Note: the PDK is modified. The flow below ran on IHP SG13G2 with a modified .lib file, in which the cells' delays, pin capacitances and power were randomly rescaled. The results are therefore not those of the original IHP SG13G2. The other PDK files (.lef, .gds, wire RC) are unchanged.

## src/rtl/vec_fetch_pkg.sv

```systemverilog
// rtl/vec_fetch_pkg.sv - shared types and vector offsets for the boot-ROM vector fetcher
package vec_fetch_pkg;

  typedef enum logic [1:0] {
    VEC_NMI   = 2'd0,
    VEC_RESET = 2'd1,
    VEC_IRQ   = 2'd2
  } vec_sel_t;

  typedef enum logic [2:0] {
    BOOT  = 3'd0,
    IDLE  = 3'd1,
    RD_LO = 3'd2,
    RD_HI = 3'd3,
    DONE  = 3'd4
  } fetch_state_t;

  // Byte offsets of each vector's low byte above the vector table base.
  localparam logic [2:0] VEC_OFS_NMI   = 3'd0;
  localparam logic [2:0] VEC_OFS_RESET = 3'd2;
  localparam logic [2:0] VEC_OFS_IRQ   = 3'd4;

  function automatic logic [2:0] vec_ofs(input vec_sel_t sel);
    case (sel)
      VEC_NMI:   vec_ofs = VEC_OFS_NMI;
      VEC_RESET: vec_ofs = VEC_OFS_RESET;
      default:   vec_ofs = VEC_OFS_IRQ;
    endcase
  endfunction

endpackage

```

## src/rtl/vector_fetch_unit.sv

```systemverilog
// rtl/vector_fetch_unit.sv - reads little-endian 16-bit NMI/RESET/IRQ vectors from the top of boot ROM
module vector_fetch_unit
  import vec_fetch_pkg::*;
#(
  parameter int ADDR_WIDTH  = 14,
  parameter int DATA_WIDTH  = 8,
  parameter int WAIT_STATES = 0
) (
  input  logic                  clk,
  input  logic                  rst,
  input  logic                  req_valid,
  input  logic [1:0]            req_sel,
  output logic                  req_ready,
  output logic [ADDR_WIDTH-1:0] rom_addr,
  output logic                  rom_cs,
  output logic                  rom_oe,
  input  logic [DATA_WIDTH-1:0] rom_data,
  output logic                  vec_valid,
  output logic [15:0]           vec_out,
  output logic [1:0]            vec_sel,
  output logic                  busy
);

  if (DATA_WIDTH != 8) begin : g_bad_data_width
    $error("vector_fetch_unit: DATA_WIDTH must be 8");
  end
  if (WAIT_STATES < 0 || WAIT_STATES > 15) begin : g_bad_wait_states
    $error("vector_fetch_unit: WAIT_STATES must be 0..15");
  end

  localparam int CNT_W = (WAIT_STATES > 0) ? $clog2(WAIT_STATES + 1) : 1;
  localparam logic [CNT_W-1:0]      CNT_LOAD = CNT_W'(WAIT_STATES);
  localparam logic [ADDR_WIDTH-1:0] BASE     = ADDR_WIDTH'((2 ** ADDR_WIDTH) - 6);

  fetch_state_t    state;
  logic [CNT_W-1:0] cnt;
  vec_sel_t        sel_q;
  vec_sel_t        vec_sel_q;
  vec_sel_t        req_eff;
  logic [7:0]      lo;

  // BRK shares the IRQ vector, so selector 3 is folded onto IRQ before latching.
  assign req_eff = (req_sel == 2'd3) ? VEC_IRQ : vec_sel_t'(req_sel);

  always_ff @(posedge clk or posedge rst) begin
    if (rst) begin
      state     <= BOOT;
      cnt       <= '0;
      sel_q     <= VEC_RESET;
      lo        <= 8'h00;
      rom_addr  <= '0;
      vec_out   <= 16'h0000;
      vec_sel_q <= VEC_RESET;
    end else begin
      case (state)
        BOOT: begin
          sel_q    <= VEC_RESET;
          rom_addr <= BASE + ADDR_WIDTH'(vec_ofs(VEC_RESET));
          cnt      <= CNT_LOAD;
          state    <= RD_LO;
        end
        IDLE: begin
          if (req_valid) begin
            sel_q    <= req_eff;
            rom_addr <= BASE + ADDR_WIDTH'(vec_ofs(req_eff));
            cnt      <= CNT_LOAD;
            state    <= RD_LO;
          end
        end
        RD_LO: begin
          if (cnt == '0) begin
            lo       <= rom_data[7:0];
            rom_addr <= rom_addr + ADDR_WIDTH'(1);
            cnt      <= CNT_LOAD;
            state    <= RD_HI;
          end else begin
            cnt <= cnt - CNT_W'(1);
          end
        end
        RD_HI: begin
          // The high byte goes straight into the output word so DONE presents it.
          if (cnt == '0) begin
            vec_out   <= {rom_data[7:0], lo};
            vec_sel_q <= sel_q;
            state     <= DONE;
          end else begin
            cnt <= cnt - CNT_W'(1);
          end
        end
        DONE:    state <= IDLE;
        default: state <= BOOT;
      endcase
    end
  end

  // Bus strobes decode from state so an async reset releases the ROM without a clock.
  assign rom_cs    = (state == RD_LO) || (state == RD_HI);
  assign rom_oe    = rom_cs;
  assign req_ready = (state == IDLE);
  assign busy      = (state != IDLE);
  assign vec_valid = (state == DONE);
  assign vec_sel   = vec_sel_q;

endmodule

```

## config.mk

```make
export PLATFORM = ihp-sg13g2
export DESIGN_NAME = vector_fetch_unit
export DESIGN_NICKNAME = d
export VERILOG_FILES = /design/src/rtl/vec_fetch_pkg.sv /design/src/rtl/vector_fetch_unit.sv
export SDC_FILE = /design/constraint.sdc
export NUM_CORES = 1
export LEC_CHECK = 0
export BUFFER_PORTS_ARGS = -buffer_cell sg13g2_buf_2
export CAP_MARGIN = 40
export CORE_UTILIZATION = 49
export CTS_BUF_LIST = sg13g2_buf_4 sg13g2_buf_8
export DETAILED_ROUTE_END_ITERATION = 10
export GPL_TIMING_DRIVEN = 0
export LIB_FILES = /design/modified/sg13g2_stdcell_typ_1p20V_25C.lib
export PLACE_DENSITY_LB_ADDON = 0.15
export RECOVER_POWER = 50
export REMOVE_ABC_BUFFERS = 1
export SLEW_MARGIN = 25
export SYNTH_ARGS = -nofsm -noshare
export SYNTH_HDL_FRONTEND = slang
export SYNTH_SLANG_ARGS = --single-unit
```

## constraint.sdc

```tcl
create_clock -name clk -period 1.1 [get_ports clk]
set_clock_uncertainty 0.2 [all_clocks]
set_input_delay 0.165 -clock clk [delete_from_list [all_inputs] [get_ports clk]]
set_output_delay 0.165 -clock clk [all_outputs]
set_load 0.01 [all_outputs]
```

## ihp-sg13g2_excerpts/config.mk

```make
# Excerpt of ihp-sg13g2/config.mk
# A value set with ?= is a default, which the design's own settings replace.
export DONT_USE_CELLS += \
sg13g2_lgcp_1 \
sg13g2_sighold \
sg13g2_slgcp_1 \
sg13g2_dfrbp_2
export IO_PLACER_V ?= Metal2
export IO_PLACER_H ?= Metal3
export MIN_ROUTING_LAYER    ?= Metal2
export MAX_ROUTING_LAYER    ?= Metal5
```

## ihp-sg13g2_excerpts/tech.lef

```lef
# Excerpt of ihp-sg13g2/lef/sg13g2_tech.lef
LAYER Metal2
  TYPE ROUTING ;
  DIRECTION VERTICAL ;
  PITCH 0.48 ;
  WIDTH 0.20 ;
END Metal2
LAYER Metal3
  TYPE ROUTING ;
  DIRECTION HORIZONTAL ;
  PITCH 0.42 ;
  WIDTH 0.20 ;
END Metal3
LAYER Metal4
  TYPE ROUTING ;
  DIRECTION VERTICAL ;
  PITCH 0.48 ;
  WIDTH 0.20 ;
END Metal4
LAYER Metal5
  TYPE ROUTING ;
  DIRECTION HORIZONTAL ;
  PITCH 0.42 ;
  WIDTH 0.20 ;
END Metal5
# Excerpt of ihp-sg13g2/lef/sg13g2_stdcell.lef
SITE CoreSite
  CLASS CORE ;
  SIZE 0.48 BY 3.78 ;
END CoreSite
```

## ihp-sg13g2_excerpts/setRC.tcl

```tcl
# Excerpt of ihp-sg13g2/setRC.tcl
# kohm/um and pF/um, for estimates until the routed wires are extracted.
set_layer_rc -layer Metal2 -resistance 2.53519E-03 -capacitance 1.69121E-04
set_layer_rc -layer Metal3 -resistance 1.54329E-03 -capacitance 1.82832E-04
set_layer_rc -layer Metal4 -resistance 6.31424E-04 -capacitance 1.66454E-04
set_layer_rc -layer Metal5 -resistance 6.84051E-04 -capacitance 8.57431E-05
set_wire_rc -signal -resistance 2.07259E-03 -capacitance 1.73072E-04
set_wire_rc -clock -resistance 2.48603E-03 -capacitance 1.44812E-04
```

## ihp-sg13g2_excerpts/modified/cells.lib

```liberty
/* modified .lib (not the original values) */
/* An excerpt, not the whole library; the values are the modified ones that the flow read. It holds,
   for a selection of cell families, the type with the most instances after synthesis (run 1). Some
   cells of the worst setup path after layout (run 1) are included. Some of that path's arcs have
   their delay table, with only the index points near the path's slews and loads. Of an arc's
   conditions, only those that set its delay on the path are kept. The other tables are samples, cut
   to their first index points. Other cells, attributes and tables are omitted. */
/* /design/modified/sg13g2_stdcell_typ_1p20V_25C.lib (modified) */
library (sg13g2_stdcell_typ_1p20V_25C) {
  delay_model : table_lookup;
  capacitive_load_unit (1,pf);
  leakage_power_unit : "1pW";
  time_unit : "1ns";
  voltage_unit : "1V";
  nom_voltage : 1.2;
  power_lut_template (POWER_7x7ds1) {
    variable_1 : input_transition_time;
    variable_2 : total_output_net_capacitance;
  }
  lu_table_template (TIMING_DELAY_7x7ds1) {
    variable_1 : input_net_transition;
    variable_2 : total_output_net_capacitance;
  }
  power_lut_template (passive_POWER_7x1ds1) {
    variable_1 : input_transition_time;
  }
  cell (sg13g2_a21oi_1) {
    area : 9.072;
    cell_leakage_power : 172.86;
    pin (Y) {
      direction : "output";
      function : "!((A1*A2)+B1)";
      timing () {
        related_pin : "B1";
        timing_sense : negative_unate;
        timing_type : combinational;
        when : "(A1 * !A2)";
        cell_fall (TIMING_DELAY_7x7ds1) {
          index_1 ("0.0186, 0.0966");
          index_2 ("0.001, 0.0234");
          values ( \
            "0.0182541, 0.0609695", \
            "0.0361198, 0.0988289" \
          );
        }
      }
    }
    pin (A1) {
      direction : "input";
      capacitance : 0.00340573;
    }
    pin (A2) {
      direction : "input";
      capacitance : 0.00344592;
    }
    pin (B1) {
      direction : "input";
      capacitance : 0.00325247;
    }
  }
  cell (sg13g2_and3_1) {
    area : 12.7008;
    cell_leakage_power : 346.122;
    pin (X) {
      direction : "output";
      function : "(A*B*C)";
      timing () {
        related_pin : "A";
        timing_sense : positive_unate;
        timing_type : combinational;
        cell_rise (TIMING_DELAY_7x7ds1) {
          index_1 ("0.0186, 0.0966, 0.174");
          index_2 ("0.001, 0.0234, 0.039");
          values ( \
            "0.0467482, 0.0860642, 0.108925", \
            "0.063284, 0.102865, 0.125876", \
            "0.0753215, 0.115701, 0.138723" \
          );
        }
      }
    }
    pin (A) {
      direction : "input";
      capacitance : 0.00289072;
    }
    pin (B) {
      direction : "input";
      capacitance : 0.00286643;
    }
    pin (C) {
      direction : "input";
      capacitance : 0.00287563;
    }
  }
  cell (sg13g2_buf_1) {
    area : 7.2576;
    cell_leakage_power : 162.166;
    pin (X) {
      direction : "output";
      function : "A";
      timing () {
        related_pin : "A";
        timing_sense : positive_unate;
        timing_type : combinational;
        cell_rise (TIMING_DELAY_7x7ds1) {
          index_1 ("0.0186, 0.0966");
          index_2 ("0.039, 0.0648");
          values ( \
            "0.0873901, 0.12695", \
            "0.106081, 0.14558" \
          );
        }
      }
    }
    pin (A) {
      direction : "input";
      capacitance : 0.00192388;
    }
  }
  cell (sg13g2_dfrbpq_1) {
    area : 48.9888;
    cell_leakage_power : 735.143;
    pin (Q) {
      direction : "output";
      function : "IQ";
      timing () {
        related_pin : "CLK";
        timing_sense : non_unate;
        timing_type : rising_edge;
        cell_rise (TIMING_DELAY_7x7ds1) {
          index_1 ("0.0186, 0.0966");
          index_2 ("0.001, 0.0234, 0.039");
          values ( \
            "0.131302, 0.186107, 0.222492", \
            "0.162862, 0.21815, 0.254633" \
          );
        }
      }
    }
    pin (CLK) {
      direction : "input";
      capacitance : 0.00332362;
      internal_power () {
        rise_power (passive_POWER_7x1ds1) {
          index_1 ("0.0186, 0.0966, 0.174");
          values ( \
            "0.0108259, 0.0104473, 0.0104732" \
          );
        }
      }
    }
    pin (D) {
      direction : "input";
      capacitance : 0.00170354;
    }
    pin (RESET_B) {
      direction : "input";
      capacitance : 0.00610399;
    }
    ff (IQ,IQN) {
      clear : "RESET_B'";
      clocked_on : "CLK";
      next_state : "D";
    }
  }
  cell (sg13g2_dlygate4sd3_1) {
    area : 16.3296;
    pin (X) {
      direction : "output";
      function : "A";
      timing () {
        related_pin : "A";
        timing_sense : positive_unate;
        timing_type : combinational;
        cell_fall (TIMING_DELAY_7x7ds1) {
          index_1 ("0.0186, 0.0966, 0.174");
          index_2 ("0.001, 0.0234, 0.039");
          values ( \
            "0.197412, 0.240379, 0.262089", \
            "0.221141, 0.264095, 0.285522", \
            "0.24102, 0.284008, 0.305755" \
          );
        }
      }
    }
    pin (A) {
      direction : "input";
      capacitance : 0.00127649;
    }
  }
  cell (sg13g2_inv_1) {
    area : 5.4432;
    cell_leakage_power : 97.0249;
    pin (Y) {
      direction : "output";
      function : "!(A)";
      timing () {
        related_pin : "A";
        timing_sense : negative_unate;
        timing_type : combinational;
        cell_rise (TIMING_DELAY_7x7ds1) {
          index_1 ("0.0186, 0.0966, 0.174");
          index_2 ("0.001, 0.0234, 0.039");
          values ( \
            "0.0117219, 0.0483912, 0.0730381", \
            "0.022705, 0.072606, 0.0982349", \
            "0.0281918, 0.0917871, 0.120405" \
          );
        }
      }
    }
    pin (A) {
      direction : "input";
      capacitance : 0.00329757;
    }
  }
  cell (sg13g2_mux2_1) {
    area : 18.144;
    cell_leakage_power : 357.192;
    pin (X) {
      direction : "output";
      function : "(!S*A0)+(S*A1)";
      timing () {
        related_pin : "A1";
        timing_sense : positive_unate;
        timing_type : combinational;
        cell_rise (TIMING_DELAY_7x7ds1) {
          index_1 ("0.0186, 0.0966");
          index_2 ("0.001, 0.0234");
          values ( \
            "0.0532636, 0.105971", \
            "0.0769536, 0.130839" \
          );
        }
      }
      internal_power () {
        related_pin : "S";
        rise_power (POWER_7x7ds1) {
          index_1 ("0.0186, 0.0966, 0.174");
          index_2 ("0.001, 0.0234");
          values ( \
            "0.0105291, 0.0109705", \
            "0.0104231, 0.0108422", \
            "0.0103869, 0.0107239" \
          );
        }
      }
    }
    pin (A0) {
      direction : "input";
      capacitance : 0.00333666;
    }
    pin (A1) {
      direction : "input";
      capacitance : 0.00346153;
    }
    pin (S) {
      direction : "input";
      capacitance : 0.00606037;
    }
  }
  cell (sg13g2_nand2_1) {
    area : 7.2576;
    cell_leakage_power : 216.113;
    pin (Y) {
      direction : "output";
      function : "!(A*B)";
      internal_power () {
        related_pin : "B";
        rise_power (POWER_7x7ds1) {
          index_1 ("0.0186, 0.0966, 0.174");
          index_2 ("0.001, 0.0234, 0.039");
          values ( \
            "0.00172634, 0.00185691, 0.00183506", \
            "0.00159133, 0.00173643, 0.00174103", \
            "0.00169429, 0.00168186, 0.0017147" \
          );
        }
      }
    }
    pin (A) {
      direction : "input";
      capacitance : 0.00256848;
    }
    pin (B) {
      direction : "input";
      capacitance : 0.00265053;
    }
  }
  cell (sg13g2_nand2b_1) {
    area : 9.072;
    pin (Y) {
      direction : "output";
      function : "!(!A_N*B)";
      timing () {
        related_pin : "A_N";
        timing_sense : positive_unate;
        timing_type : combinational;
        cell_rise (TIMING_DELAY_7x7ds1) {
          index_1 ("0.0186, 0.0966, 0.174");
          index_2 ("0.001, 0.0234, 0.039");
          values ( \
            "0.0380256, 0.085821, 0.117591", \
            "0.062372, 0.110584, 0.142491", \
            "0.0777267, 0.12638, 0.158236" \
          );
        }
      }
    }
    pin (A_N) {
      direction : "input";
      capacitance : 0.00199554;
    }
    pin (B) {
      direction : "input";
      capacitance : 0.00269258;
    }
  }
  cell (sg13g2_nor2b_1) {
    area : 9.072;
    cell_leakage_power : 270.937;
    pin (Y) {
      direction : "output";
      function : "!(A+!B_N)";
      timing () {
        related_pin : "A";
        timing_sense : negative_unate;
        timing_type : combinational;
        cell_rise (TIMING_DELAY_7x7ds1) {
          index_1 ("0.0186, 0.0966");
          index_2 ("0.001, 0.0234, 0.039");
          values ( \
            "0.0261383, 0.124385, 0.191109", \
            "0.043108, 0.150486, 0.217296" \
          );
        }
      }
    }
    pin (A) {
      direction : "input";
      capacitance : 0.00339124;
    }
    pin (B_N) {
      direction : "input";
      capacitance : 0.00262848;
    }
  }
  cell (sg13g2_o21ai_1) {
    area : 9.072;
    cell_leakage_power : 211.489;
    pin (Y) {
      direction : "output";
      function : "!((A1+A2)*B1)";
      timing () {
        related_pin : "A1";
        timing_sense : negative_unate;
        timing_type : combinational;
        cell_rise (TIMING_DELAY_7x7ds1) {
          index_1 ("0.0186, 0.0966, 0.174");
          index_2 ("0.001, 0.0234, 0.039");
          values ( \
            "0.0481259, 0.161011, 0.238308", \
            "0.0686508, 0.184343, 0.261844", \
            "0.0819965, 0.204311, 0.282095" \
          );
        }
      }
    }
    pin (A1) {
      direction : "input";
      capacitance : 0.0030344;
    }
    pin (A2) {
      direction : "input";
      capacitance : 0.00300654;
    }
    pin (B1) {
      direction : "input";
      capacitance : 0.00288867;
    }
  }
  cell (sg13g2_or2_1) {
    area : 9.072;
    cell_leakage_power : 240.131;
    pin (X) {
      direction : "output";
      function : "(A+B)";
      timing () {
        related_pin : "A";
        timing_sense : positive_unate;
        timing_type : combinational;
        cell_rise (TIMING_DELAY_7x7ds1) {
          index_1 ("0.0186, 0.0966");
          index_2 ("0.001, 0.0234");
          values ( \
            "0.0360747, 0.0782982", \
            "0.0598595, 0.102418" \
          );
        }
      }
    }
    pin (A) {
      direction : "input";
      capacitance : 0.00219719;
    }
    pin (B) {
      direction : "input";
      capacitance : 0.00204444;
    }
  }
  cell (sg13g2_xnor2_1) {
    area : 14.5152;
    cell_leakage_power : 564.824;
    pin (Y) {
      direction : "output";
      function : "!(A^B)";
      timing () {
        related_pin : "A";
        timing_sense : non_unate;
        timing_type : combinational;
        cell_rise (TIMING_DELAY_7x7ds1) {
          index_1 ("0.0186, 0.0966, 0.174");
          index_2 ("0.001, 0.0234, 0.039");
          values ( \
            "0.0310058, 0.106257, 0.157518", \
            "0.0467045, 0.124592, 0.176061", \
            "0.0564569, 0.140429, 0.192343" \
          );
        }
      }
    }
    pin (A) {
      direction : "input";
      capacitance : 0.00545314;
    }
    pin (B) {
      direction : "input";
      capacitance : 0.00493566;
    }
  }
}
```

The following results are with the modified .lib, not the original.
The excerpt's cells in the synthesized netlist (run 1)
- instances and area (library cell ; number ; total area (µm²)):
    dfrbpq_1 ; 45 ; 2204.5
    mux2_1 ; 28 ; 508.0
    nand2_1 ; 13 ; 94.3
    inv_1 ; 11 ; 59.9
    a21oi_1 ; 7 ; 63.5
    xnor2_1 ; 5 ; 72.6
    o21ai_1 ; 5 ; 45.4
    buf_1 ; 5 ; 36.3
    nand2b_1 ; 3 ; 27.2
    nor2b_1 ; 3 ; 27.2
    and3_1 ; 1 ; 12.7
    or2_1 ; 1 ; 9.1
    types not in the excerpt (12) ; 29 ; 324.8
    all cells ; 156 ; 3485.5

Slew, load and delay along the final worst setup path (run 1)
Extracted parasitics: loads include the wires, and delays are computed at the effective capacitance, not at the whole load.
- kind: input to register
- arrival at the input port: 0.1650 ns
- arcs (library cell ; pins ; edges ; input wire delay (ns) ; slew at the input (ns) ; output load (pF) ; cell delay (ns)):
    buf_2 ; A to X ; fall to fall ; 0.0001 ; 0.0002 ; 0.0110 ; 0.0362
    dlygate4sd3_1 ; A to X ; fall to fall ; 0.0001 ; 0.0157 ; 0.0053 ; 0.2048
    nor2b_1 ; A to Y ; fall to rise ; 0.0000 ; 0.0238 ; 0.0090 ; 0.0625
    nand2b_1 ; A_N to Y ; rise to rise ; 0.0001 ; 0.0665 ; 0.0044 ; 0.0602
    buf_1 ; A to X ; rise to rise ; 0.0000 ; 0.0262 ; 0.0392 ; 0.0892
    buf_2 ; A to X ; rise to rise ; 0.0005 ; 0.0907 ; 0.0362 ; 0.0798
    nor2b_1 ; B_N to Y ; rise to rise ; 0.0002 ; 0.0460 ; 0.0046 ; 0.0778
    mux2_1 ; A1 to X ; rise to rise ; 0.0000 ; 0.0464 ; 0.0060 ; 0.0737
    a21oi_1 ; B1 to Y ; rise to fall ; 0.0000 ; 0.0307 ; 0.0039 ; 0.0270
- arrival time: 0.8774 ns
- required time: 0.9142 ns
- path slack: 0.0368 ns

The following results are with the modified .lib, not the original.
==> results.json, run 1 <==
{
  "ys_warn_count": 1,
  "die-area_sq_mm": 0.0142,
  "yosysTopAreaCellShare": 0.632,
  "timing.max_cap.violations": 0,
  "p_int_mw": 4.60,
  "ioPinCount": 50,
  "crit_buf_inv": 4,
  "gr-total-overflow": 0,
  "p_leak_nw": 245,
  "hpwl_um": 4740,
  "path_delay_family": "buffers and inverters",
  "postRouteAntennaNets": 0,
  "p_total_mw": 6.35,
  "initial_utilization": 0.523,
  "cts_max_path_buffers": 2,
  "cts_buffers": 9,
  "cts-root-buf": "buf_4",
  "setup_viol": 0,
  "via_per_inst": 5.74,
  "cts.clk_slew.worst_paths_ns": 0.03,
  "combPwrFrac": 0.347,
  "synth_cell_types": 24,
  "fin_tns_setup_ns": 0,
  "fp.dieW_um": 119,
  "rsz0062_at_grt": "false",
  "synth_top_area_cell": "dfrbpq_1",
  "synth_seq_area_share": 0.632,
  "drt_pass1_iterations": 4,
  "relSlewSlack": 0.937,
  "fp.coreArea_sq_mm": 0.00667,
  "synth_cells": 156,
  "end_kind": "flop",
  "first_iter_violations": 55,
  "num_rows": 21,
  "drv_slew": 0,
  "p_per_area_mw_per_mm2": 1460,
  "cp_cell_sequence": "buf_2 > dlygate4sd3_1 > nor2b_1 > nand2b_1 > buf_1 > buf_2 > nor2b_1 > mux2_1 > a21oi_1",
  "min_period_over_period": 0.967,
  "p_switching_mw": 1.75,
  "route.detailed.drc": 0,
  "grt_pass1_wl_um": 9810,
  "p_sw_frac": 0.276,
  "syn_area_sq_mm": 0.00349,
  "wl_um": 6350,
  "grt_start_max_net_pins": 9,
  "wl_per_cell_um": 25.8,
  "htree_levels": 3,
  "ir_drop_mv": 10.8,
  "diodes": 0,
  "max_stage_delay_ns": 0.20,
  "start_kind": "primary input",
  "nNetsFinal": 258,
  "io_buffers": 49,
  "cts_tree": "done",
  "hp-class": "in2reg",
  "num_vias": 1411,
  "clockPowerShare": 0.098,
  "taps": 0,
  "outcome": "finished clean",
  "die_h_um": 119,
  "critical_path_arrival_ns": 0.88,
  "grt_pass1_vias": 1500,
  "period_needed_ns": 1.06,
  "required_ns": 0.91,
  "holdWs_ns": 0.0232,
  "drive_gt1_frac": 0.203,
  "critPathKind": "in2reg",
  "worst_pin_slew_ns": 0.158,
  "gp_congestion": 0.495,
  "seqPwrFrac": 0.555,
  "ys_ff_latch": 45,
  "clk_latency_ns": 0.11,
  "synthTopCellsByArea": "dfrbpq_1 63%, mux2_1 15%, nand2_1 2.7%",
  "syn_area_per_cell_sq_um": 22.3,
  "crit_fanout": 8,
  "clock-sinks": 45,
  "antenna_found_initial": 0,
  "syn2layout_area_growth_pct": 25.0,
  "fanout_violations": 0,
  "grt.total_usage": 0.0635,
  "cpMaxStageDelayCell": "dlygate4sd3_1",
  "fmax_mhz": 941,
  "hold_viol_final": 0
}
==> per-stage QoR <==
step	cell area (sq um)	setup WS, ns	util	cells
after global routing	4360	0.000743	0.654	246
final	4360	0.0368	0.654	246
after floorplan	3430	-0.0890	-	149
after detailed placement	3960	-0.0807	0.595	211
after global placement	3870	-0.230	0.580	198
after CTS	4300	0.00415	0.644	234
==> power by group through the flow <==
stage          combinational, mW  sequential (mW)  clock [mW]
2_1_floorplan               1.35             3.57           0
3_3_place_gp                2.05             3.50           0
3_5_place_dp                2.13             3.55           0
4_1_cts                     2.17             3.54       0.638
5_1_grt                     2.40             3.60       0.696
6_report                    2.20             3.53       0.623
==> kinds of logic (layout without fill, tap and decap cells) <==
logic type | Yosys count | in the layout | synth area share
DFF | 45 | 45 | 0.632
and+or+nand+nor | 43 | 43 | 0.116
muxes | 28 | 28 | 0.146
buffers and inverters | 18 | 108 | 0.0344
AOI/OAI and AO/OA | 14 | 14 | 0.0385
xor gates and xnor gates | 8 | 8 | 0.0333
==> area by class of cell <==
cell class / count / area (sq um)
multi-input combinational: 93 / 1160
sequential: 45 / 2210
timing repair buffer: 85 / 780
fill: 331 / 2310
clock buffer: 9 / 131
clock inverter: 3 / 16.3
inverter: 11 / 59.9
==> synthesized netlist by cell type (all sizes together) <==
| master | n |
|---|---|
| nor2b | 4 |
| nand3 | 8 |
| and2 | 1 |
| o21ai | 5 |
| nor4 | 4 |
| xor2 | 3 |
| nand2b | 3 |
| a21o | 2 |
| or2 | 1 |
| inv | 11 |
| nor2 | 3 |
| a21oi | 7 |
| and3 | 1 |
| mux2 | 28 |
| xnor2 | 5 |
| buf | 7 |
| nand2 | 13 |
| nor3 | 3 |
| nand4 | 2 |
| dfrbpq | 45 |
==> worst paths after layout <==
kind	start	endpoint	slack (ns)	cells past startpoint
max in group asynchronous	rst	vec_out[11]$_DFFE_PP0P_	0.40	4
min reg2reg	sel_q[1]$_DFFE_PP0P_	sel_q[1]$_DFFE_PP0P_	0.03	2
max reg2reg	state[1]$_DFFE_PP0P_	rom_addr[9]$_DFFE_PP0P_	0.08	5
min in group asynchronous	rst	vec_out[5]$_DFFE_PP0P_	0.08	3
min	req_sel[0]	rom_addr[2]$_DFFE_PP0P_	0.02	3
max	req_valid	rom_addr[2]$_DFFE_PP0P_	0.04	9
==> metal layers <==
metal	vias to the layer above	global-route usage	routed length, um
Metal1	743	-	-
Metal3	15	0.0945	2700
Metal4	2	0	74
Metal5	-	0	7
Metal2	651	0.168	3570
==> state kept, by name, indices dropped and copies added, names as in the netlist <==
| register | cells |
|---|---|
| vec_out | 16 |
| lo | 8 |
| rom_addr | 14 |
| vec_sel | 2 |
| sel_q | 2 |
| state | 3 |
==> worst register-to-register path: stages (launching register included) <==
cell and delay [ns]:
dfrbpq_1 0.17, nand2b_1 0.07, a21o_1 0.17, nor4_2 0.16, a21oi_1 0.08, o21ai_1 0.07
==> placed cells by master, fill, tap and decap left out, types with 3 or more instances in the layout <==
cell type,netlist,routed
o21ai_1,5,5
inv_1,11,14
a21oi_1,7,7
buf_4,1,9
nor3_1,3,3
mux2_1,28,28
xor2_1,3,3
nand3_1,8,8
nor2_1,3,3
xnor2_1,5,5
dlygate4sd3_1,0,11
buf_2,1,35
nand2_1,13,13
buf_1,5,39
nand2b_1,3,3
dfrbpq_1,45,44
==> timing repair <==
action | in CTS | in global routing
resized for setup | 2 | 2
hold buffers | 11 | 0
setup buffers | 0 | 12
endpoints found under the setup margin | 2 | 3
pin swaps | 0 | 2
hold endpoints to repair | 18 | 0
No activity file was read; power rests on OpenSTA's default activity.
==> run 2: changes to the inputs <==
Settings changed: CORE_UTILIZATION 49 to 25.
The following results are with the modified .lib, not the original.
==> results.json, run 2 (same netlist as run 1, synthesis figures left out) <==
{
  "fmax_mhz": 985,
  "place_ws_ns": -0.134,
  "largest_register": "vec_out",
  "cts_max_path_buffers": 2,
  "critical_path_arrival_ns": 0.83,
  "nNetsFinal": 259,
  "required_ns": 0.92,
  "clock-sinks": 45,
  "route.detailed.drc": 0,
  "drv_slew": 0,
  "fin_tns_setup_ns": 0,
  "grt_pass1_wl_um": 10300,
  "drt_pass1_iterations": 4,
  "die-area_sq_mm": 0.0234,
  "grt_start_max_net_pins": 9,
  "layout_commonest_cell": "buf_1",
  "relSlewSlack": 0.930,
  "clk_latency_ns": 0.12,
  "grt.total_usage": 0.0409,
  "gp_congestion": 0.513,
  "num_rows": 30,
  "cts-root-buf": "buf_4",
  "p_leak_nw": 798,
  "end_kind": "flop",
  "p_per_area_mw_per_mm2": 1450,
  "grt_pass1_vias": 1526,
  "num_vias": 1396,
  "htree_levels": 3,
  "layout_common_cells": "47 x buf_1, 45 x dfrbpq_1, 28 x mux2_1",
  "wl_per_cell_um": 27.3,
  "io_buffers": 49,
  "setup_viol": 0,
  "fp.coreArea_sq_mm": 0.0133,
  "drive_gt1_frac": 0.166,
  "worst_pin_slew_ns": 0.176,
  "cts.clk_slew.worst_paths_ns": 0.03,
  "ir_drop_mv": 11.7,
  "fp.dieW_um": 153,
  "first_iter_violations": 47,
  "ioPinCount": 50,
  "diodes": 0,
  "period_needed_ns": 1.02,
  "hp-class": "reg2reg",
  "start_kind": "flop",
  "r2r-end": "rom_addr[2]$_DFFE_PP0P_",
  "die_h_um": 153,
  "reg2reg_depth": 6,
  "initial_utilization": 0.261,
  "fill_cells": 879,
  "hold_viol_final": 0,
  "min_period_over_period": 0.923,
  "via_per_inst": 5.65,
  "postRouteAntennaNets": 0,
  "rsz0062_at_grt": "false",
  "startpoint": "state[1]$_DFFE_PP0P_",
  "r2r_start": "state[1]$_DFFE_PP0P_",
  "p_total_mw": 6.32,
  "outcome": "finished clean",
  "antenna_found_initial": 0,
  "fanout_violations": 0,
  "crit_fanout": 8,
  "largest_reg_flops": 16,
  "syn2layout_area_growth_pct": 25.0,
  "hpwl_um": 4900,
  "cts_tree": "done",
  "wl_um": 6730,
  "cp-endpoint": "rom_addr[2]$_DFFE_PP0P_",
  "worst_slack_ns": 0.0846,
  "timing.max_cap.violations": 0,
  "gr-total-overflow": 0,
  "taps": 0,
  "reg2reg_slack_ns": 0.08,
  "holdWs_ns": 0.0228,
  "cts_buffers": 9,
  "critPathKind": "reg2reg",
  "reg_top3": "vec_out: 16 flops, rom_addr: 14 flops, lo: 8 flops"
}
## run 2: cell types whose count changed in the layout (fill, tap and decap cells not counted), sizes merged
cell and delta:
dlygate4sd3 +1
## run 2: cell type report
| class | count | area [sq um] | share of cell area |
|---|---|---|---|
| Timing Repair Buffer | 86 | 782 | 0.179 |
| Inverter | 11 | 59.9 | 0.0137 |
| Clock inverter | 3 | 16.3 | 0.00375 |
| Clock buffer | 9 | 131 | 0.0300 |
| Multi-Input combinational cell | 93 | 1160 | 0.267 |
| Sequential cell | 45 | 2200 | 0.506 |
## run 2: per-layer routing
metal | wire (um) | vias to the layer above | GRT usage | share of wire
Metal1 | - | 747 | - | -
Metal2 | 3350 | 645 | 0.0935 | 0.50
Metal3 | 3340 | 4 | 0.0723 | 0.50
Metal4 | 49 | 0 | 0 | 0.0073
Metal5 | 0 | - | 0 | 0
## run 2: power by group
part | total, mW | switching, mW | internal [mW]
combinational | 2.15 | 1.01 | 1.14
sequential | 3.51 | 0.325 | 3.19
clock | 0.652 | 0.408 | 0.244
total | 6.32 | 1.74 | 4.57
## run 2: how the worst min path moves through the flow
stage                              endpoint  cells past startpoint  slack [ns]            startpoint
finish                 sel_q[1]$_DFFE_PP0P_                      2        0.02  sel_q[1]$_DFFE_PP0P_
global route           sel_q[1]$_DFFE_PP0P_                      2        0.03  sel_q[1]$_DFFE_PP0P_
CTS                 rom_addr[2]$_DFFE_PP0P_                      3      0.0004            req_sel[0]
global placement       sel_q[1]$_DFFE_PP0P_                      2        0.02  sel_q[1]$_DFFE_PP0P_
floorplan              sel_q[1]$_DFFE_PP0P_                      2       0.009  sel_q[1]$_DFFE_PP0P_
detailed placement     sel_q[1]$_DFFE_PP0P_                      2        0.02  sel_q[1]$_DFFE_PP0P_
## run 2: timing repair
item	4_1_cts	5_1_grt
hold endpoints to repair	18	1
pin swaps	0	3
gates resized for setup	2	0
hold buffers	11	1
endpoints found under the setup margin	8	5
setup buffers	1	10
## run 2: metrics by stage
stage                     utilization  instance area, sq um  std cells
after floorplan                     -                  3430        149
after global placement          0.290                  3870        198
after detailed placement        0.298                  3970        212
after CTS                       0.323                  4310        236
after global routing            0.327                  4360        247
final                           0.327                  4360        247
## run 2: worst max-delay path, stage by stage (launching register included)
cell	delay (ns)
dfrbpq_1	0.19
nor2b_2	0.10
nor2b_2	0.09
buf_2	0.09
nand3_1	0.10
mux2_1	0.10
a21oi_1	0.04
==> run 3: changes to the inputs <==
--- a/config.mk
+++ b/config.mk
@@ -9,3 +9,3 @@
 export CAP_MARGIN = 40
-export CORE_UTILIZATION = 25
+export CORE_UTILIZATION = 49
 export CTS_BUF_LIST = sg13g2_buf_4 sg13g2_buf_8
@@ -17,2 +17,3 @@
 export REMOVE_ABC_BUFFERS = 1
+export SKIP_CTS_REPAIR_TIMING = 1
 export SLEW_MARGIN = 25
==> constraint.sdc (replaced) <==
create_clock -name clk -period 1.1 [get_ports clk]
set_clock_uncertainty 0.2 [all_clocks]
set_input_delay 0.055 -clock clk [delete_from_list [all_inputs] [get_ports clk]]
set_output_delay 0.055 -clock clk [all_outputs]
set_load 0.01 [all_outputs]
The following results are with the modified .lib, not the original.
==> results.json, run 3 (same netlist as run 1, synthesis figures left out) <==
{
  "p_total_mw": 6.33,
  "critical_path_arrival_ns": 0.85,
  "grt_start_max_net_pins": 9,
  "hold_viol_final": 0,
  "largest_reg_flops": 16,
  "grt_pass1_vias": 1445,
  "timing.max_cap.violations": 0,
  "route.detailed.drc": 0,
  "fin_cells": 248,
  "ioPinCount": 50,
  "die_h_um": 119,
  "p_per_area_mw_per_mm2": 1450,
  "layout_common_cells": "53 x buf_1, 44 x dfrbpq_1, 28 x mux2_1",
  "via_per_inst": 5.74,
  "fp.dieW_um": 119,
  "cts_tree": "done",
  "max_stage_delay_ns": 0.19,
  "outcome": "finished clean",
  "taps": 0,
  "period_needed_ns": 1.03,
  "clk_latency_ns": 0.11,
  "grt_pass1_wl_um": 9480,
  "cts_buffers": 9,
  "worst_pin_slew_ns": 0.158,
  "setup_viol": 0,
  "hp-class": "reg2reg",
  "required_ns": 0.91,
  "wl_um": 6400,
  "syn2layout_area_growth_pct": 25.2,
  "end_kind": "flop",
  "diodes": 0,
  "cpMaxStageDelayCell": "dfrbpq_2",
  "io_buffers": 49,
  "drive_gt1_frac": 0.145,
  "wl_per_cell_um": 25.8,
  "clock-sinks": 45,
  "startpoint": "state[0]$_DFFE_PP0P_",
  "path_delay_family": "simple AND/OR/NAND/NOR gates",
  "grt.total_usage": 0.0616,
  "min_from": "sel_q[1]$_DFFE_PP0P_",
  "gr-total-overflow": 0,
  "r2r_start": "state[0]$_DFFE_PP0P_",
  "postRouteAntennaNets": 0,
  "antenna_found_initial": 0,
  "cts.clk_slew.worst_paths_ns": 0.03,
  "min_period_over_period": 0.939,
  "rsz0062_at_grt": "false",
  "gp_congestion": 0.495,
  "nNetsFinal": 260,
  "crit_fanout": 8,
  "fp.coreArea_sq_mm": 0.00667,
  "first_iter_violations": 49,
  "reg_top3": "vec_out: 16 flops, rom_addr: 14 flops, lo: 8 flops",
  "wl_metal2_um": 3600,
  "start_kind": "flop",
  "fin_tns_setup_ns": 0,
  "fill_cells": 334,
  "die-area_sq_mm": 0.0142,
  "htree_levels": 3,
  "num_vias": 1424,
  "drv_slew": 0,
  "detailed_place.area_sq_mm": 0.00396,
  "initial_utilization": 0.523,
  "metal3_length_um": 2700,
  "drt_pass1_iterations": 4,
  "final_area_sq_mm": 0.00437,
  "hpwl_um": 4740,
  "layout_commonest_cell": "buf_1",
  "num_rows": 21,
  "fmax_mhz": 969,
  "ir_drop_mv": 10.8,
  "p_leak_nw": 244,
  "dp.cells": 211,
  "cp_cell_sequence": "nor2b_1 > nand2b_1 > buf_1 > buf_1 > nor2b_1 > mux2_1 > a21oi_1",
  "relSlewSlack": 0.937,
  "dr_wl_metal4_um": 102,
  "fanout_violations": 0,
  "crit_buf_inv": 2,
  "cts_max_path_buffers": 2,
  "critPathKind": "reg2reg",
  "cts-root-buf": "buf_4",
  "largest_register": "vec_out"
}
run 3: path summary, 6_finish.rpt:
kind / endpoint / slack (ns) / depth (start not counted)
max: rom_addr[2]$_DFFE_PP0P_ / 0.07 / 7
min: sel_q[1]$_DFFE_PP0P_ / 0.03 / 2
max reg2reg: rom_addr[2]$_DFFE_PP0P_ / 0.07 / 7
min reg2reg: sel_q[1]$_DFFE_PP0P_ / 0.03 / 2
max in group asynchronous: rom_addr[6]$_DFFE_PP0P_ / 0.30 / 5
min in group asynchronous: vec_out[5]$_DFFE_PP0P_ / 0.17 / 4
run 3: final cells by class:
| cell class | instances | area [sq um] | area share |
|---|---|---|---|
| multi-input combinational | 93 | 1160 | 0.267 |
| clock buffer | 9 | 131 | 0.0299 |
| inverter | 11 | 59.9 | 0.0137 |
| timing repair buffer | 87 | 787 | 0.180 |
| sequential | 45 | 2210 | 0.505 |
| clock inverter | 3 | 16.3 | 0.00374 |
run 3: tightest hold or removal path: stages, from the launching register on:
cell      delay (ns)
dfrbpq_1        0.15
nand2_1         0.03
o21ai_1         0.03
run 3: metal layers:
layer,up-vias,part of all wire,GRT usage
Metal5,-,0,0
Metal2,662,0.56,0.162
Metal4,0,0.016,0
Metal3,15,0.42,0.0925
Metal1,747,-,-
run 3: report_power, final:
group | total [mW] | internal [mW] | switching, mW
logic | 2.18 | 1.14 | 1.04
registers | 3.53 | 3.19 | 0.337
clock network | 0.621 | 0.243 | 0.378
run 3: metrics by stage:
stage	setup WS [ns]	hold slack, ns	util
2_1_floorplan	-0.0890	-0.0671	-
6_report	0.0675	0.0331	0.655
3_3_place_gp	-0.230	-0.0212	0.580
5_1_grt	0.00523	0.0461	0.655
3_5_place_dp	-0.0807	-0.0181	0.595
4_1_cts	-0.101	-0.142	0.617
